### config.mk
export PLATFORM = ihp-sg13g2
export DESIGN_NAME = hazard_unit
export DESIGN_NICKNAME = d
export VERILOG_FILES = /design/src/rtl/hazard_pkg.sv /design/src/rtl/inflight_sr.sv /design/src/rtl/hazard_unit.sv
export SDC_FILE = /design/constraint.sdc
export NUM_CORES = 1
export LEC_CHECK = 0
export BUFFER_PORTS_ARGS = -buffer_cell sg13g2_buf_2
export CELL_PAD_IN_SITES_DETAIL_PLACEMENT = 2
export CELL_PAD_IN_SITES_GLOBAL_PLACEMENT = 2
export CORE_MARGIN = 20
export CORE_UTILIZATION = 38
export DETAILED_ROUTE_END_ITERATION = 6
export PLACE_DENSITY = 0.81
export SETUP_SLACK_MARGIN = 0.1
export SKIP_LAST_GASP = 1
export SLEW_MARGIN = 30
export SYNTH_ARGS = -nofsm -noshare
export SYNTH_HDL_FRONTEND = slang
export SYNTH_SLANG_ARGS = --single-unit
### constraint.sdc
create_clock -name clk -period 1.9 [get_ports clk]
set_clock_uncertainty 0.2 [all_clocks]
set_input_delay 0.19 -clock clk [delete_from_list [all_inputs] [get_ports clk]]
set_output_delay 0.19 -clock clk [all_outputs]
set_load 0.01 [all_outputs]
### src/rtl/hazard_pkg.sv
// hazard_pkg -- shared types and helpers for the pipeline hazard unit.
//   sb_entry_t  : one scoreboard slot {valid, rd, wr, is_load} mirroring an
//                 in-flight stage after decode.
//   fwd_sel_w() : width of one fwd_sel channel (encodes 0..NUM_STAGES).
//   FWD_SEL_RF  : fwd_sel code meaning "take operand from the register file".
package hazard_pkg;

  // rd is stored at a fixed width so the entry can be a package-level type;
  // narrower register addresses are zero-extended into it.
  localparam int SB_RD_W    = 8;
  localparam int FWD_SEL_RF = 0;

  typedef struct packed {
    logic               valid;
    logic [SB_RD_W-1:0] rd;
    logic               wr;
    logic               is_load;
  } sb_entry_t;

  function automatic int fwd_sel_w(input int num_stages);
    return (num_stages < 2) ? 1 : $clog2(num_stages + 1);
  endfunction

endpackage

### src/rtl/inflight_sr.sv
// inflight_sr -- scoreboard shift register, one entry per stage after decode.
// Ports:
//   clk, rst      : clock, async active-high reset (clears every entry)
//   i_advance     : shift one position this cycle (low = pipeline frozen)
//   i_valid/i_rd/i_wr/i_is_load : information loaded into entry 1
//   o_entries     : entry k mirrors pipeline stage k (1 = EX ... N = WB)
module inflight_sr
  import hazard_pkg::*;
#(
  parameter int NUM_STAGES = 3,
  parameter int REG_ADDR_W = 5
) (
  input  logic                       clk,
  input  logic                       rst,
  input  logic                       i_advance,
  input  logic                       i_valid,
  input  logic [REG_ADDR_W-1:0]      i_rd,
  input  logic                       i_wr,
  input  logic                       i_is_load,
  output sb_entry_t [NUM_STAGES:1]   o_entries
);

  sb_entry_t [NUM_STAGES:1] r_sb;
  sb_entry_t                w_in;

  always_comb begin
    w_in         = '0;
    w_in.valid   = i_valid;
    w_in.rd      = SB_RD_W'(i_rd);
    w_in.wr      = i_wr;
    w_in.is_load = i_is_load;
  end

  always_ff @(posedge clk or posedge rst) begin
    if (rst) begin
      r_sb <= '0;
    end else if (i_advance) begin
      r_sb[1] <= w_in;
      for (int k = 2; k <= NUM_STAGES; k++) begin
        r_sb[k] <= r_sb[k-1];
      end
    end
  end

  assign o_entries = r_sb;

endmodule

### src/rtl/hazard_unit.sv
// hazard_unit -- data-hazard detection, forwarding select and stall control.
// Ports:
//   clk, rst                 : clock, async active-high reset
//   id_valid                 : decode holds a real instruction
//   id_rs_addr / id_rs_used  : source addresses (channel i at bits i*W) / read flags
//   id_rd_addr / id_rd_wr    : destination address / writes-rd flag
//   id_is_load               : decode instruction is a load
//   flush                    : squash decode instruction (overrides hazard stall)
//   ext_stall                : freeze the whole pipeline
//   stall_id / bubble_ex     : hold PC+IF/ID / insert NOP into ID/EX
//   fwd_sel                  : per source, 0 = regfile, k = stage-k result
//   stall_cnt                : hazard stall cycles, wraps
module hazard_unit
  import hazard_pkg::*;
#(
  parameter int NUM_STAGES = 3,
  parameter int NUM_SRC    = 2,
  parameter int REG_ADDR_W = 5,
  parameter int LOAD_STAGE = 2,
  parameter int FWD_EN     = 1,
  localparam int FSW       = fwd_sel_w(NUM_STAGES)
) (
  input  logic                          clk,
  input  logic                          rst,
  input  logic                          id_valid,
  input  logic [NUM_SRC*REG_ADDR_W-1:0] id_rs_addr,
  input  logic [NUM_SRC-1:0]            id_rs_used,
  input  logic [REG_ADDR_W-1:0]         id_rd_addr,
  input  logic                          id_rd_wr,
  input  logic                          id_is_load,
  input  logic                          flush,
  input  logic                          ext_stall,
  output logic                          stall_id,
  output logic                          bubble_ex,
  output logic [NUM_SRC*FSW-1:0]        fwd_sel,
  output logic [31:0]                   stall_cnt
);

  sb_entry_t [NUM_STAGES:1] w_sb;
  logic [NUM_SRC-1:0]       w_haz_src;
  logic [NUM_SRC*FSW-1:0]   w_fwd_sel;
  logic                     w_hazard;
  logic                     w_cnt_en;
  logic [31:0]              r_stall_cnt;

  inflight_sr #(
    .NUM_STAGES (NUM_STAGES),
    .REG_ADDR_W (REG_ADDR_W)
  ) u_inflight_sr (
    .clk       (clk),
    .rst       (rst),
    .i_advance (~ext_stall),
    .i_valid   (id_valid & ~flush & ~w_hazard),
    .i_rd      (id_rd_addr),
    .i_wr      (id_rd_wr),
    .i_is_load (id_is_load),
    .o_entries (w_sb)
  );

  // Scan oldest to youngest so the last hit left standing is the youngest
  // writer (smallest stage index).
  always_comb begin : p_match
    logic [REG_ADDR_W-1:0] rs;
    logic [FSW-1:0]        young_k;
    logic                  young_ld;
    w_haz_src = '0;
    w_fwd_sel = '0;
    for (int i = 0; i < NUM_SRC; i++) begin
      rs       = id_rs_addr[i*REG_ADDR_W +: REG_ADDR_W];
      young_k  = FSW'(FWD_SEL_RF);
      young_ld = 1'b0;
      for (int k = NUM_STAGES; k >= 1; k--) begin
        if (id_valid && id_rs_used[i] && w_sb[k].valid && w_sb[k].wr &&
            (rs != '0) && (w_sb[k].rd == SB_RD_W'(rs))) begin
          young_k  = FSW'(k);
          young_ld = w_sb[k].is_load;
        end
      end
      if (FWD_EN != 0) begin
        // Load data not yet available at the youngest writer's stage.
        if ((young_k != FSW'(FWD_SEL_RF)) && young_ld && (int'(young_k) < LOAD_STAGE))
          w_haz_src[i] = 1'b1;
        else
          w_fwd_sel[i*FSW +: FSW] = young_k;
      end else begin
        if (young_k != FSW'(FWD_SEL_RF))
          w_haz_src[i] = 1'b1;
      end
    end
  end

  assign w_hazard = |w_haz_src;
  assign w_cnt_en = ~ext_stall & w_hazard & ~flush;

  // A flushed decode slot is being discarded anyway, so it never stalls.
  assign stall_id  = ext_stall | (w_hazard & ~flush);
  assign bubble_ex = ~ext_stall & (w_hazard | flush);
  assign fwd_sel   = w_fwd_sel;

  always_ff @(posedge clk or posedge rst) begin
    if (rst) begin
      r_stall_cnt <= '0;
    end else if (w_cnt_en) begin
      r_stall_cnt <= r_stall_cnt + 32'd1;
    end
  end

  assign stall_cnt = r_stall_cnt;

endmodule

### ihp-sg13g2_excerpts/config.mk
# Some lines of ihp-sg13g2/config.mk
# A value set with ?= is a default, which the design's own settings replace.
export DONT_USE_CELLS += \
sg13g2_lgcp_1 \
sg13g2_sighold \
sg13g2_slgcp_1 \
sg13g2_dfrbp_2
export IO_PLACER_V ?= Metal2
export IO_PLACER_H ?= Metal3
export CORE_MARGIN ?= 17.5
export PLACE_DENSITY ?= 0.65
export MIN_ROUTING_LAYER    ?= Metal2
export MAX_ROUTING_LAYER    ?= Metal5
### ihp-sg13g2_excerpts/tech.lef
# Some lines of ihp-sg13g2/lef/sg13g2_tech.lef
LAYER Metal2
  TYPE ROUTING ;
  DIRECTION VERTICAL ;
  PITCH 0.48 ;
  WIDTH 0.20 ;
END Metal2
LAYER Metal3
  TYPE ROUTING ;
  DIRECTION HORIZONTAL ;
  PITCH 0.42 ;
  WIDTH 0.20 ;
END Metal3
LAYER Metal4
  TYPE ROUTING ;
  DIRECTION VERTICAL ;
  PITCH 0.48 ;
  WIDTH 0.20 ;
END Metal4
LAYER Metal5
  TYPE ROUTING ;
  DIRECTION HORIZONTAL ;
  PITCH 0.42 ;
  WIDTH 0.20 ;
END Metal5
# Some lines of ihp-sg13g2/lef/sg13g2_stdcell.lef
SITE CoreSite
  CLASS CORE ;
  SIZE 0.48 BY 3.78 ;
END CoreSite
### ihp-sg13g2_excerpts/setRC.tcl
# Some lines of ihp-sg13g2/setRC.tcl
# Resistance in kohm and capacitance in pF, per um of wire. Final timing uses extracted values instead.
set_layer_rc -layer Metal2 -resistance 2.53519E-03 -capacitance 1.69121E-04
set_layer_rc -layer Metal3 -resistance 1.54329E-03 -capacitance 1.82832E-04
set_layer_rc -layer Metal4 -resistance 6.31424E-04 -capacitance 1.66454E-04
set_layer_rc -layer Metal5 -resistance 6.84051E-04 -capacitance 8.57431E-05
set_wire_rc -signal -resistance 2.07259E-03 -capacitance 1.73072E-04
set_wire_rc -clock -resistance 2.48603E-03 -capacitance 1.44812E-04
### ihp-sg13g2_excerpts/cells.lib
/* Excerpt of the cell library that the flow read, with its values unchanged. Cells: for some kinds
   of gate, the type with the most instances after synthesis of the first run. Some cells of the
   worst setup path after synthesis of the first run are included. Delay tables are given for some
   arcs of that path. Where several tables fit an arc's edges, the slowest sets its delay; tables
   that set no delay on this path are left out. Other cells, attributes and tables are omitted. */
/* ihp-sg13g2/lib/sg13g2_stdcell_typ_1p20V_25C.lib */
library (sg13g2_stdcell_typ_1p20V_25C) {
  delay_model : table_lookup;
  capacitive_load_unit (1,pf);
  leakage_power_unit : "1pW";
  time_unit : "1ns";
  voltage_unit : "1V";
  input_threshold_pct_fall : 50;
  input_threshold_pct_rise : 50;
  nom_temperature : 25;
  nom_voltage : 1.2;
  output_threshold_pct_fall : 50;
  output_threshold_pct_rise : 50;
  slew_lower_threshold_pct_fall : 20;
  slew_lower_threshold_pct_rise : 20;
  slew_upper_threshold_pct_fall : 80;
  slew_upper_threshold_pct_rise : 80;
  operating_conditions (sg13g2_stdcell_typ_1p20V_25C) {
    process : 1;
    temperature : 25;
    voltage : 1.2;
  }
  lu_table_template (TIMING_DELAY_7x7ds1) {
    variable_1 : input_net_transition;
    variable_2 : total_output_net_capacitance;
  }
  cell (sg13g2_dfrbpq_1) {
    area : 48.9888;
    cell_leakage_power : 510.516;
    pin (Q) {
      direction : "output";
      function : "IQ";
      max_capacitance : 0.3;
    }
    pin (CLK) {
      direction : "input";
      capacitance : 0.00276968;
    }
    pin (D) {
      direction : "input";
      capacitance : 0.00141962;
    }
    pin (RESET_B) {
      direction : "input";
      capacitance : 0.00508666;
    }
    ff (IQ,IQN) {
      clear : "RESET_B'";
      clocked_on : "CLK";
      next_state : "D";
    }
  }
  cell (sg13g2_mux2_1) {
    area : 18.144;
    cell_leakage_power : 246.339;
    pin (X) {
      direction : "output";
      function : "(!S*A0)+(S*A1)";
      max_capacitance : 0.3;
    }
    pin (A0) {
      direction : "input";
      capacitance : 0.00278055;
    }
    pin (A1) {
      direction : "input";
      capacitance : 0.00288461;
    }
    pin (S) {
      direction : "input";
      capacitance : 0.00505031;
    }
  }
  cell (sg13g2_nor4_1) {
    area : 10.8864;
    cell_leakage_power : 99.7618;
    pin (Y) {
      direction : "output";
      function : "!(A+B+C+D)";
      max_capacitance : 0.3;
    }
    pin (A) {
      direction : "input";
      capacitance : 0.00298675;
    }
    pin (B) {
      direction : "input";
      capacitance : 0.003003;
    }
    pin (C) {
      direction : "input";
      capacitance : 0.00297233;
    }
    pin (D) {
      direction : "input";
      capacitance : 0.00283259;
    }
  }
  cell (sg13g2_or4_1) {
    area : 14.5152;
    pin (X) {
      direction : "output";
      function : "(A+B+C+D)";
      max_capacitance : 0.3;
      timing () {
        related_pin : "B";
        timing_sense : positive_unate;
        timing_type : combinational;
        cell_fall (TIMING_DELAY_7x7ds1) {
          index_1 ("0.0186, 0.0966, 0.174, 0.3294, 0.6408, 1.263, 2.5074");
          index_2 ("0.001, 0.0234, 0.039, 0.0648, 0.108, 0.18, 0.3");
          values ( \
            "0.181325, 0.268258, 0.309495, 0.371542, 0.469797, 0.630878, 0.897487", \
            "0.207851, 0.294941, 0.336359, 0.39829, 0.496781, 0.65741, 0.924235", \
            "0.227657, 0.315357, 0.35701, 0.419156, 0.517663, 0.678368, 0.945088", \
            "0.258387, 0.349032, 0.391333, 0.45422, 0.553224, 0.714335, 0.981001", \
            "0.302247, 0.398725, 0.442148, 0.507058, 0.606433, 0.768389, 1.03559", \
            "0.357029, 0.466293, 0.512459, 0.57855, 0.680087, 0.842298, 1.10993", \
            "0.432133, 0.563084, 0.615348, 0.686853, 0.790873, 0.955316, 1.22272" \
          );
        }
      }
    }
    pin (A) {
      direction : "input";
      capacitance : 0.00258785;
    }
    pin (B) {
      direction : "input";
      capacitance : 0.00249715;
    }
    pin (C) {
      direction : "input";
      capacitance : 0.00246439;
    }
    pin (D) {
      direction : "input";
      capacitance : 0.00238229;
    }
  }
  cell (sg13g2_xor2_1) {
    area : 14.5152;
    cell_leakage_power : 184.817;
    pin (X) {
      direction : "output";
      function : "(A^B)";
      max_capacitance : 0.3;
      timing () {
        related_pin : "B";
        timing_sense : positive_unate;
        timing_type : combinational;
        when : "!A";
        cell_rise (TIMING_DELAY_7x7ds1) {
          index_1 ("0.0186, 0.0966, 0.174, 0.3294, 0.6408, 1.263, 2.5074");
          index_2 ("0.001, 0.0234, 0.039, 0.0648, 0.108, 0.18, 0.3");
          values ( \
            "0.0748588, 0.203347, 0.292217, 0.440351, 0.688996, 1.10486, 1.79748", \
            "0.106176, 0.236836, 0.326459, 0.474968, 0.723575, 1.1395, 1.83238", \
            "0.127468, 0.258204, 0.347816, 0.496313, 0.745252, 1.16054, 1.85355", \
            "0.158904, 0.289961, 0.379787, 0.528071, 0.776976, 1.1926, 1.8856", \
            "0.203132, 0.33678, 0.426962, 0.574869, 0.823816, 1.23898, 1.93141", \
            "0.26273, 0.40308, 0.493507, 0.641577, 0.890709, 1.30495, 1.99694", \
            "0.338786, 0.497061, 0.586137, 0.734581, 0.983348, 1.39776, 2.08997" \
          );
        }
      }
    }
    pin (A) {
      direction : "input";
      capacitance : 0.00574527;
    }
    pin (B) {
      direction : "input";
      capacitance : 0.00513561;
    }
  }
}
; After elaboration in Yosys (flattened, before gate mapping)
; Cells that the tools add are included.
[op_classes]
n_addsub = 1
magnitude_cmp = 2
eq_ne = 6
muxes = 16
bitwise_logic = 11
n_reduce_logical = 35
[op_table]
columns = op, count
row1 = adder 32 x 1 -> 32 bit (second input constant), 1
row2 = == test 5 bit, 6
row3 = logical AND 1 bit, 30
row4 = 2-to-1 mux 2 bit, 8
row5 = nonzero test 5 bit, 2
row6 = 2-to-1 mux 1 bit, 8
row7 = AND 1 bit, 6
row8 = < comparator 2 bit (second input constant), 2
row9 = nonzero test 2 bit, 2
row10 = NOT 1 bit, 3
row11 = bitwise OR 1 bit, 2
row12 = OR reduction 2 bit, 1
[totals]
reg_bits = 56
in_bits = 24
output_inout_bits = 38
wordCells = 84

; Depth between registers and ports, before layout
; Gate-level depths: netlist of the first run.
[depth]
ltp_word = 15
depth_mapped = 8
depth_no_buf = 6

; Hierarchy
; From an unflattened synthesis of the first run, not the netlist that was laid out.
[hier_totals]
hier_cells = 273
area_unflattened_um2 = 5490.4
[modules_own_cells]
columns = module, n_inst, cells_per_inst, area_each_um2, seq_area_each_um2
row1 = hazard_unit, 1, 211, 3657.8, 1567.6
row2 = inflight_sr, 1, 62, 1832.5, 1175.7

; Worst setup path before layout of the first run
; Ideal clock, no wire load.
[synth_path]
kind = register -> register
from = reg r_stall_cnt[16], in the netlist stall_cnt[16]
to = reg r_stall_cnt[31], in the netlist stall_cnt[31]
setup_ns = 0.124
arrival_time_ns = 1.226
required_time_ns = 1.576
path_slack_ns = 0.351
path_stages_with_launch = 7
n_path_buf = 0
period_less_slack_ns = 1.549
path_cell_list = dfrbpq_1 > and4_1 > and3_1 > nand4_1 > or4_1 > nor4_2 > xor2_1
[synth_between]
elab_chain_len = 1
[synth_rtl]
columns = item, line
row1 = "start, declared", hazard_unit.sv:44  ; logic [31:0] r_stall_cnt;
row2 = "start signal, assigned", hazard_unit.sv:104  ; r_stall_cnt <= r_stall_cnt + 32'd1;
row3 = adder 32 x 1 -> 32 bit, hazard_unit.sv:104
; No other way between the ends.
; A chain may end at the register's enable or synchronous reset.

; Worst setup path after layout of the first run
[layout_path]
from = reg u_inflight_sr.r_sb, in the netlist u_inflight_sr.o_entries[6]
to = out stall_id
[layout_between]
elab_chain_len = 10
elab_cells_between_ends = 21
cone_classes = order compare: 2 / eq/ne: 2 / mux: 6 / bitwise: 2 / reduce/logical: 9
[layout_rtl]
columns = item, line
row1 = "start, declared", inflight_sr.sv:23  ; sb_entry_t [NUM_STAGES:1] r_sb;
row2 = "start signal, assigned by index", inflight_sr.sv:40  ; r_sb[k] <= r_sb[k-1];
row3 = branches (longest 7 deep; another with < comparator 2 bit), n/a
row4 = OR reduction 2 bit *, hazard_unit.sv:92  ; assign w_hazard = |w_haz_src;
row5 = AND 1 bit *, hazard_unit.sv:96  ; assign stall_id = ext_stall | (w_hazard & ~flush);
row6 = bitwise OR 1 bit *, hazard_unit.sv:96
row7 = "end, declared", hazard_unit.sv:33  ; output logic stall_id,
; Every way passes the cells marked *.

; The excerpt's cells in the synthesized netlist of the first run
[synth_cells_by_type]
columns = cell_type, count, area_um2
row1 = dfrbpq_1, 54, 2645.4
row2 = xor2_1, 38, 551.6
row3 = mux2_1, 20, 362.9
row4 = nor4_1, 18, 196.0
row5 = or4_1, 1, 14.5
row6 = other types (22), 132, 1377.0
row7 = all cells, 263, 5147.3

; Cell delays on the worst setup path before layout of the first run
; Ideal clock, no wire load.
[synth_launch]
kind = register -> register
launch_clock_arrival_ns = 0.0000
[synth_path_arcs]
columns = cell_type, arc, edges, in_slew_ns, fanout, load_cap_pF, cell_delay_ns, out_arrival_ns
row1 = dfrbpq_1, CLK to Q, rise to rise, 0.0000, 6, 0.0277, 0.2243, 0.2243
row2 = and4_1, B to X, rise to rise, 0.1202, 2, 0.0057, 0.1817, 0.4060
row3 = and3_1, C to X, rise to rise, 0.0501, 3, 0.0092, 0.1423, 0.5483
row4 = nand4_1, C to Y, rise to fall, 0.0567, 2, 0.0049, 0.1233, 0.6716
row5 = or4_1, B to X, fall to fall, 0.1016, 4, 0.0201, 0.2836, 0.9552
row6 = nor4_2, B to Y, fall to rise, 0.0993, 1, 0.0052, 0.1578, 1.1130
row7 = xor2_1, B to X, rise to rise, 0.1113, 1, 0.0014, 0.1126, 1.2256
[synth_capture]
arrival_time_ns = 1.2256
required_time_ns = 1.5765
path_slack_ns = 0.3509

==> metrics.md, run 1 <==
| Metric | Value |
|---|---|
| Status | finished clean |
| Setup TNS | 0 ns |
| Bufs on Longest Clock Path | 2 |
| Max frequency | 575.9 MHz |
| Wirelength per Cell | 30.23 µm |
| Gpl congestion | 0.4984 |
| Slew margin rel. | 0.8807 |
| Die Width | 156.4 µm |
| Most frequent cells in the layout | buf_2, dfrbpq_1, xor2_1, xnor2_1, buf_1 |
| Hold path start | flush |
| Die Ht | 156.4 µm |
| Most common library cell in the layout ignoring fill and taps | buf_2 |
| Max-Cap Viols | 0 |
| Avg Vias per Cell | 6.071 |
| Initial DRC count | 77 |
| Hold slack | 0.003077 ns |
| Initial Util | 0.3908 |
| Vias after detailed routing | 2,222 |
| Crit. End Element | output port |
| Vias in the first global route | 2,439 |
| Hold/Removal Path Class | input pin to register |
| Clk slew on worst S/H paths | 0.05 ns |
| Synth cell types | 27 |
| Antenna Nets Post-Route | 0 |
| Syn. warnings | 1 |
| Antenna Cells | 0 |
| WP data arrival | 1.35 ns |
| Input/output buffers | 61 |
| DRT Wirelength | 11.07 mm |
| Largest net degree at the start of global routing | 9 |
| Ports | 62 |
| Capturing point of the worst reg2reg path | stall_cnt[24]$_DFFE_PP0P_ |
| First-pass GRT wire length | 17.00 mm |
| Fin nets | 390 |
| Area grow syn2layout | 23.76% |
| Period utilization | 0.9138 |
| Tot GR Track Use | 0.06306 |
| Flops & latches, synth | 54 |
| Synthesized net count | 287 |
| Post-DP HPWL | 8.711 mm |
| Tapcells | 0 |
| Synth Instances | 263 |
| Final hold vios | 0 |
| Seq/Total Area, Yosys | 0.5139 |
| Fin crit period | 1.736 ns |
| Setup ws final | 0.1637 ns |
| Post-Place Cells | 338 |
| Slew Limit Fails | 0 |
| Top_reg_cell synth | dfrbpq_1 |
| Dpl ws | 0.06534 ns |
| Die ar. | 24,460 µm² |
| Antenna violations before repair | 0 |
| Worst-path fanout max | 4 |
| Std-Cell Rows | 30 |
| Core ar. | 13,170 µm² |
| Crit Path Category | register to output port |
| Power Dens Cells | 353.4 nW/µm² |
| Post-synthesis cell area | 5147 µm² |
| Congestion Overflow GR | 0 |
| Critical Path RT | 1.51 ns |
| Syn avg cell area | 19.57 µm² |
| RR Startpoint | u_inflight_sr.o_entries[6]$_DFFE_PP0N_ |
| Clock sink count | 54 |
| Worst setup SP type | register |
| RSZ-0062 raised after global routing | true |
| R2R depth | 8 |
| TritonRoute pass-1 iters | 4 |
| Worst-Margin Slew | 0.2990 ns |
| Share of cells above drive strength 1 | 0.2951 |
| Leakage | 452.3 nW |
| Clock insertion delay at the later pin of the skew report | 0.24 ns |
| Peak VDD IR | 4.423 mV |
| H-tree level count | 3 |
| Inserted Clock Buffers | 9 |
| DR DRC count | 0 |
| Filler cells | 824 |
| CTS tree | built |
| Final setup fails | 0 |
| Flop-to-flop setup slack | 0.19 ns |
| Hold Path End | u_inflight_sr.o_entries[10]$_DFFE_PP0N_ |
| Hold Crit Depth | 4 |
| Clk root buf | buf_4 |
| Max-fanout violation count | 0 |
| Post-route insts no fill | 366 |
## stage by stage
step / instance area, µm² / power, W / util
after floorplan: 5147 / 0.001748 / -
after global placement: 5817 / 0.001812 / 0.4416
after detailed placement: 5817 / 0.001821 / 0.4416
after CTS: 6194 / 0.002262 / 0.4702
after global routing: 6370 / 0.002322 / 0.4836
final: 6370 / 0.002252 / 0.4836
## power by group
part	total, W	switching (W)	internal (W)
combinational	0.000202	0.0000878	0.000114
sequential	0.00162	0.0000471	0.00157
clock	0.000429	0.000251	0.000178
total	0.00225	0.000385	0.00187
## kinds of logic (layout without fill, tap and decap cells)
group	after synthesis	after routing	share of synthesized area
and+or+nand+nor	88	88	0.1801
xor gates and xnor gates	62	62	0.1748
DFF	54	54	0.5139
muxes	20	20	0.07050
AOI/OAI and AO/OA	13	13	0.02395
buffers and inverters	26	129	0.03666
## timing repair
action	in CTS	in global routing
setup endpoints to repair	6	28
hold buffers	11	0
resized for setup	7	18
setup buffers	3	4
pin swaps	6	10
endpoints found under the hold margin	8	0
## layer usage
layer / vias up / track usage / wire length (µm)
Metal5: - / 0 / 0
Metal4: 0 / 0 / 92
Metal3: 14 / 0.08645 / 4572
Metal2: 1039 / 0.1770 / 6402
Metal1: 1169 / - / -
## synthesized netlist by cell type, drive strengths merged (4+ instances only)
| library cell | instances | area share |
|---|---|---|
| dfrbpq | 54 | 0.51 |
| nor4 | 22 | 0.055 |
| xor2 | 38 | 0.11 |
| nor3 | 14 | 0.029 |
| inv | 17 | 0.018 |
| nand3b | 4 | 0.0099 |
| mux2 | 20 | 0.070 |
| o21ai | 5 | 0.0088 |
| nand2 | 16 | 0.023 |
| nand4 | 11 | 0.023 |
| nor2 | 4 | 0.0063 |
| buf | 9 | 0.019 |
| xnor2 | 24 | 0.068 |
| a21oi | 5 | 0.0088 |
| nand3 | 8 | 0.014 |
## worst max path at each step
stage / slack (ns) / depth (start not counted) / start / endpoint
after floorplan: 0.35 / 6 / stall_cnt[16]$_DFFE_PP0P_ / stall_cnt[31]$_DFFE_PP0P_
after global routing: 0.04 / 8 / u_inflight_sr.o_entries[4]$_DFFE_PP0N_ / stall_id
after detailed placement: 0.07 / 9 / id_rs_addr[4] / stall_cnt[25]$_DFFE_PP0P_
after CTS: 0.08 / 8 / u_inflight_sr.o_entries[3]$_DFFE_PP0N_ / stall_id
final: 0.16 / 8 / u_inflight_sr.o_entries[6]$_DFFE_PP0N_ / stall_id
after global placement: 0.15 / 9 / id_rs_addr[4] / stall_cnt[26]$_DFFE_PP0P_
## final cells by class
type                            instances  area, µm²  share of cell area
Inverter                               17      92.53             0.01453
Sequential cell                        54       2656              0.4170
Timing Repair Buffer                  101       1029              0.1615
Multi-Input combinational cell        183       2451              0.3848
Clock inverter                          2      10.89            0.001709
Clock buffer                            9      130.6             0.02051
## flip-flops by register name, summed over array words and instances (netlist names)
signal and count:
stall_cnt 32, u_inflight_sr.o_entries 22
## worst max-delay path, cell delays in order, from the launching register on
cell and delay [ns]:
dfrbpq_2 0.21, xnor2_1 0.10, nand4_1 0.18, nor3_2 0.12, a22oi_1 0.13, buf_8 0.11
buf_16 0.07, o21ai_1 0.08, buf_2 0.10
(Power assumes the default switching activity.)
==> run 2: changes to the inputs <==
- GPL_TIMING_DRIVEN: default -> 0
==> run 2 against run 1 <==
Effect of this change:
- power hardly changed
- maximum frequency fell by 7.8%
- combinational power is 4% higher
- critical path type unchanged
- wire length up 16%
- first-iteration DRC count is 49% higher
- via count increased by 7.2%
- largest power group unchanged
- critical path depth is 4 higher
- die area stayed put
==> metrics.md, run 2 (synthesis results as in run 1) <==
| Metric | Value |
|---|---|
| Fin util | 0.4971 (+0.01350) |
| Gpl congestion | 0.4962 (-0.44%) |
| Congestion Overflow GR | 0 (unchanged) |
| CTS tree | built |
| Tapcells | 0 (unchanged) |
| Clock sink count | 54 (unchanged) |
| Antenna Cells | 0 (unchanged) |
| Bufs on Longest Clock Path | 2 (unchanged) |
| Setup crit start | u_inflight_sr.o_entries[4]$_DFFE_PP0N_ |
| Slew Limit Fails | 0 (unchanged) |
| Antenna violations before repair | 0 (unchanged) |
| Inserted Clock Buffers | 9 (unchanged) |
| Period utilization | 0.9916 (+0.07774) |
| Metal3 Use GR | 0.09861 (+0.01216) |
| R2R depth | 11 (+3) |
| Crit Path Category | register to output port |
| Antenna Nets Post-Route | 0 (unchanged) |
| Share of cells above drive strength 1 | 0.2905 (-0.004594) |
| Critical Path RT | 1.51 ns (about the same) |
| Ports | 62 (unchanged) |
| Leakage | 443.8 nW (-1.9%) |
| DR DRC count | 0 (unchanged) |
| Largest net degree at the start of global routing | 9 (unchanged) |
| Initial Util | 0.3908 (unchanged) |
| Die Width | 156.4 µm (unchanged) |
| Fin nets | 413 (+5.9%) |
| Gr busiest metal | Metal2 |
| Peak VDD IR | 3.779 mV (-15%) |
| CP delay by family, top | buffers and inverters |
| Status | finished clean |
| RSZ-0062 raised after global routing | true |
| Vias in the first global route | 2,552 (+4.6%) |
| Hold/Removal Path Class | input pin to register |
| Area grow syn2layout | 27.21% |
| Clk root buf | buf_4 |
| Avg Vias per Cell | 6.121 (+0.82%) |
| First-pass GRT wire length | 18.89 mm (+11%) |
| Die Ht | 156.4 µm (unchanged) |
| Final hold vios | 0 (unchanged) |
| Input/output buffers | 60 (-1.6%) |
| Worst setup SP type | register |
| Wirelength per Cell | 32.94 µm (+8.9%) |
| Post-DP Area | 5808 µm² (-0.16%) |
| Core ar. | 13,170 µm² (unchanged) |
| Metal4 Use GR | 0 (unchanged) |
| Critical path buffers and inverters | 6 (+3) |
| Vias after detailed routing | 2,381 (+7.2%) |
| Most common library cell in the layout ignoring fill and taps | buf_2 |
| Max frequency | 530.8 MHz (-7.8%) |
| Post-DP HPWL | 9.301 mm (+6.8%) |
| Tot GR Track Use | 0.07053 (+0.007465) |
| H-tree level count | 3 (unchanged) |
| Final setup fails | 0 (unchanged) |
| Fin crit period | 1.884 ns (+0.1477 ns) |
| Crit path depth | 12 (+4) |
| Worst-path fanout max | 3 (-1) |
| Clock insertion delay at the later pin of the skew report | 0.24 ns (about the same) |
| Power Dens Cells | 344.1 nW/µm² (-2.7%) |
| Critical Path Max Stage Delay | 0.21 ns (about the same) |
| Max-fanout violation count | 0 (unchanged) |
| WP data arrival | 1.49 ns (+0.14 ns) |
| Initial DRC count | 115 (+49%) |
| Top cell by count, worst path | buf_1 |
| Max-Cap Viols | 0 (unchanged) |
| Filler cells | 815 (-1.1%) |
| Hold path start | flush |
| RR Startpoint | u_inflight_sr.o_entries[4]$_DFFE_PP0N_ |
| Grt Metal2 use | 0.1954 (+0.01842) |
| Hold Crit Depth | 4 (unchanged) |
| Max reg flops | 32 (unchanged) |
| Setup TNS | 0 ns (unchanged) |
| DRT Wirelength | 12.81 mm (+16%) |
| TritonRoute pass-1 iters | 4 (unchanged) |
| Std-Cell Rows | 30 (unchanged) |
| Crit. End Element | output port |
| Most frequent cells in the layout | buf_2, dfrbpq_1, buf_1, xor2_1, xnor2_1 |
| Slew margin rel. | 0.8387 (-0.04204) |
| Clk slew on worst S/H paths | 0.05 ns (about the same) |
| Critical path's slowest cell | dfrbpq_2 |
| Worst-Margin Slew | 0.4044 ns (+0.1054 ns) |
| Die ar. | 24,460 µm² (unchanged) |
| Final cell area excluding filler cells | 6548 µm² (+2.8%) |
| Worst-path cell chain | xnor2_1 > nand4_1 > nor3_2 > buf_1 > buf_1 > buf_1 > buf_1 > buf_2 > nand2_2 > nand3b_1 > o21ai_1 > buf_2 |
run 2: path summary, 6_finish.rpt:
| kind | end | slack [ns] |
|---|---|---|
| setup / recovery | fwd_sel[0] | 0.02 |
| hold / removal | u_inflight_sr.o_entries[10]$_DFFE_PP0N_ | 0.02 |
| setup reg to reg | stall_cnt[14]$_DFFE_PP0P_ | 0.10 |
| hold reg to reg | stall_cnt[31]$_DFFE_PP0P_ | 0.09 |
| max in group asynchronous | stall_cnt[0]$_DFFE_PP0P_ | 0.75 |
| min in group asynchronous | u_inflight_sr.o_entries[32]$_DFFE_PP0N_ | 0.17 |
run 2: worst min-delay path: cells and delay by family:
family	cells	cell delay [ns]
and+or+nand+nor	2	0.12
AOI/OAI and AO/OA	1	0.04
buffers and inverters	1	0.07
run 2: repair_timing:
item / CTS / global route
setup buffers: 18 / 13
pin swaps: 8 / 19
resized for setup: 26 / 17
setup endpoints to repair: 25 / 29
cloned: 0 / 0
hold buffers: 8 / 0
hold endpoints to repair: 8 / 0
run 2: metrics by stage:
step	setup slack [ns]	std cells	hold WS, ns	power, W
CTS	0.03383	376	0.01184	0.002260
detailed placement	-0.1621	339	0.07452	0.001821
floorplan	0.3509	263	0.07094	0.001748
finish	0.01603	389	0.01991	0.002253
global route	-0.07223	389	0.01552	0.002326
global placement	-0.08705	323	0.06720	0.001809
run 2: power breakdown:
part           switching (W)  internal [W]  total (W)
Sequential         0.0000441       0.00157    0.00162
Combinational      0.0000961      0.000114   0.000210
Clock               0.000247      0.000178   0.000426
run 2: area by class of cell:
cell class                      instances  area (µm²)  share of cell area
Inverter                               17       94.35             0.01441
Clock inverter                          2       10.89            0.001663
Buffer                                  9       117.9             0.01801
Timing Repair Buffer                  115        1125              0.1718
Sequential cell                        54        2656              0.4057
Multi-Input combinational cell        183        2413              0.3685
Clock buffer                            9       130.6             0.01995
run 2: per-layer routing:
layer | vias to the layer above | wire length (µm)
Metal1 | 1218 | -
Metal2 | 1139 | 7689
Metal3 | 24 | 5027
Metal4 | 0 | 95
Metal5 | - | 0
==> run 3: changes to the inputs <==
- CORE_MARGIN: 20 -> default
==> run 3 against run 2 <==
Effect of this change:
- the flow now finishes with violations (negative setup slack)
- clock power about the same
- combinational power increased by 7%
- design area increased by 1.4%
- power increased by 0.82%
- cell count increased by 3.1%
- sequential share of layout area decreased by 0.58 points
- flip-flop and latch count unchanged
- core utilization increased by 0.93 points
- critical path depth increased by 8
- register-to-register slack got worse by 0.14 ns
- non-clock buffer count increased by 12
- clock-buffer cell count unchanged
- critical path type is now register to register
- critical endpoint is now u_inflight_sr.o_entries[14]$_DFFE_PP0N_
==> metrics.md, run 3 (synthesis results as in run 1) <==
| Metric | Value |
|---|---|
| Max reg flops | 32 (unchanged) |
| Area grow syn2layout | 29.04% |
| Setup ws final | -0.03570 ns (-0.05172 ns) |
| Congestion Overflow GR | 0 (unchanged) |
| Antenna Cells | 0 (unchanged) |
| First-pass GRT wire length | 18.27 mm (-3.3%) |
| Status | finished with violations |
| Failing checks | negative setup slack |
| Clk root buf | buf_4 |
| Gpl congestion | 0.4984 (+0.44%) |
| Worst-path fanout max | 4 (+1) |
| Antenna Nets Post-Route | 0 (unchanged) |
| Most frequent cells in the layout | buf_2, buf_1, dfrbpq_1, xor2_1, xnor2_1 |
| Largest net degree at the start of global routing | 9 (unchanged) |
| Vias in the first global route | 2,526 (-1.0%) |
| Period utilization | 1.019 (+0.02722) |
| Clock insertion delay at the later pin of the skew report | 0.24 ns (about the same) |
| Worst setup SP type | register |
| TritonRoute pass-1 iters | 4 (unchanged) |
| Top cell by count, worst path | buf_1 |
| Critical Path Max Stage Delay | 0.22 ns (about the same) |
| Critical path's slowest cell | dfrbpq_2 |
| Fin util | 0.5064 (+0.009255) |
| Bufs on Longest Clock Path | 2 (unchanged) |
| Initial DRC count | 119 (+3.5%) |
| Worst-path cell chain | buf_1 > buf_1 > buf_1 > buf_1 > buf_1 > buf_1 > buf_1 > buf_1 > buf_1 > buf_1 > buf_1 > buf_1 > buf_1 > buf_1 > buf_1 > buf_1 > buf_1 > buf_1 > buf_1 > mux2_1 |
| Antenna violations before repair | 0 (unchanged) |
| RSZ-0062 raised after global routing | true |
| Ports | 62 (unchanged) |
| Vias after detailed routing | 2,447 (+2.8%) |
| Clock sink count | 54 (unchanged) |
| Leakage | 435.3 nW (-1.9%) |
| Inserted Clock Buffers | 9 (unchanged) |
| Tapcells | 0 (unchanged) |
| Final hold vios | 0 (unchanged) |
| Fin crit period | 1.936 ns (+0.05172 ns) |
| Final setup fails | 1 (+1) |
| Max frequency | 516.6 MHz (-2.7%) |
| Max-fanout violation count | 0 (unchanged) |
| Std-Cell Rows | 30 (unchanged) |
| Crit. End Element | register |
| Multi-input logic area | 2446 µm² (+1.4%) |
| Avg Vias per Cell | 6.102 (-0.30%) |
| Filler cells | 808 (-0.86%) |
| Clk slew on worst S/H paths | 0.05 ns (about the same) |
| Worst-Margin Slew | 0.4003 ns (-0.004146 ns) |
| Most common library cell in the layout ignoring fill and taps | buf_2 |
| Tot GR Track Use | 0.07012 (-0.0004101) |
| Die Ht | 151.4 µm (-3.2%) |
| Core ar. | 13,120 µm² (-0.41%) |
| Hold/Removal Path Class | input pin to register |
| Input/output buffers | 60 (unchanged) |
| Die Width | 151.4 µm (-3.2%) |
| Share of cells above drive strength 1 | 0.2868 (-0.003705) |
| WP data arrival | 1.85 ns (+0.36 ns) |
| Fin nets | 425 (+2.9%) |
| DRT Wirelength | 12.81 mm (about the same) |
| Overall Power | 0.002272 W (+0.82%) |
| Initial Util | 0.3924 (+0.001621) |
| Power Dens Cells | 342.0 nW/µm² (-0.61%) |
| Die ar. | 22,920 µm² (-6.3%) |
| Slew margin rel. | 0.8404 (+0.001654) |
| Peak VDD IR | 4.232 mV (+12%) |
| Crit Path Category | register to register |
| H-tree level count | 3 (unchanged) |
| Critical Path RT | 1.82 ns (+0.31 ns) |
| Flop-to-flop setup slack | -0.04 ns (-0.14 ns) |
| DR DRC count | 0 (unchanged) |
| Max-Cap Viols | 0 (unchanged) |
| FF/Latch Area | 2656 µm² (unchanged) |
| Wirelength per Cell | 31.95 µm (-3.0%) |
| CTS tree | built |
| Slew Limit Fails | 0 (unchanged) |
| Post-DP HPWL | 9.041 mm (-2.8%) |
==> run 3: worst max-delay path, delay by kind of cell, from the launching register on <==
kind / cells / cell delay, ns
flip-flops: 1 / 0.22
multiplexers: 1 / 0.10
buffers and inverters: 19 / 1.28
==> run 3: layout make-up <==
type	count	area share
clock inverter	2	0.001639
sequential	54	0.3999
inverter	17	0.01393
timing repair buffer	127	0.1775
buffer	9	0.01912
clock buffer	9	0.01967
multi-input combinational	183	0.3682
==> run 3: per-layer routing <==
metal / wire, µm / global-route usage
Metal2: 7541 / 0.1934
Metal3: 5059 / 0.09886
Metal4: 188 / 0
Metal5: 20 / 0
==> run 3: worst paths after layout <==
kind                            cells after the start                              startpoint                                      end
worst max-delay path                               20  u_inflight_sr.o_entries[3]$_DFFE_PP0N_  u_inflight_sr.o_entries[14]$_DFFE_PP0N_
worst min register to register                      1               stall_cnt[31]$_DFFE_PP0P_                stall_cnt[31]$_DFFE_PP0P_
worst min-delay path                                4                                   flush  u_inflight_sr.o_entries[10]$_DFFE_PP0N_
min in group asynchronous                           3                                     rst   u_inflight_sr.o_entries[4]$_DFFE_PP0N_
max in group asynchronous                           5                                     rst  u_inflight_sr.o_entries[17]$_DFFE_PP0N_
worst max register to register                     20  u_inflight_sr.o_entries[3]$_DFFE_PP0N_  u_inflight_sr.o_entries[14]$_DFFE_PP0N_
==> run 3: repair_timing <==
item | in CTS | in global routing
resized for setup | 22 | 19
pin swaps | 7 | 12
endpoints found under the setup margin | 19 | 27
setup buffers | 9 | 34
hold endpoints to repair | 8 | 0
hold buffers | 8 | 0
==> run 3: power breakdown <==
group	internal, W	switching, W
logic	0.000123	0.000102
clock network	0.000178	0.000247
registers	0.00157	0.0000479
total	0.00187	0.000396
==> run 3: stage by stage <==
stage / instances / hold slack (ns) / TNS [ns] / cell area [µm²] / setup WS (ns)
detailed placement: 339 / 0.06753 / -0.1794 / 5808 / -0.05536
global route: 401 / 0.02382 / -0.9393 / 6643 / -0.2253
global placement: 323 / 0.06748 / -4.412 / 5692 / -0.09122
CTS: 367 / 0.01127 / 0 / 6278 / 0.06581
floorplan: 263 / 0.07094 / 0 / 5147 / 0.3509
finish: 401 / 0.02838 / -0.03570 / 6643 / -0.03570
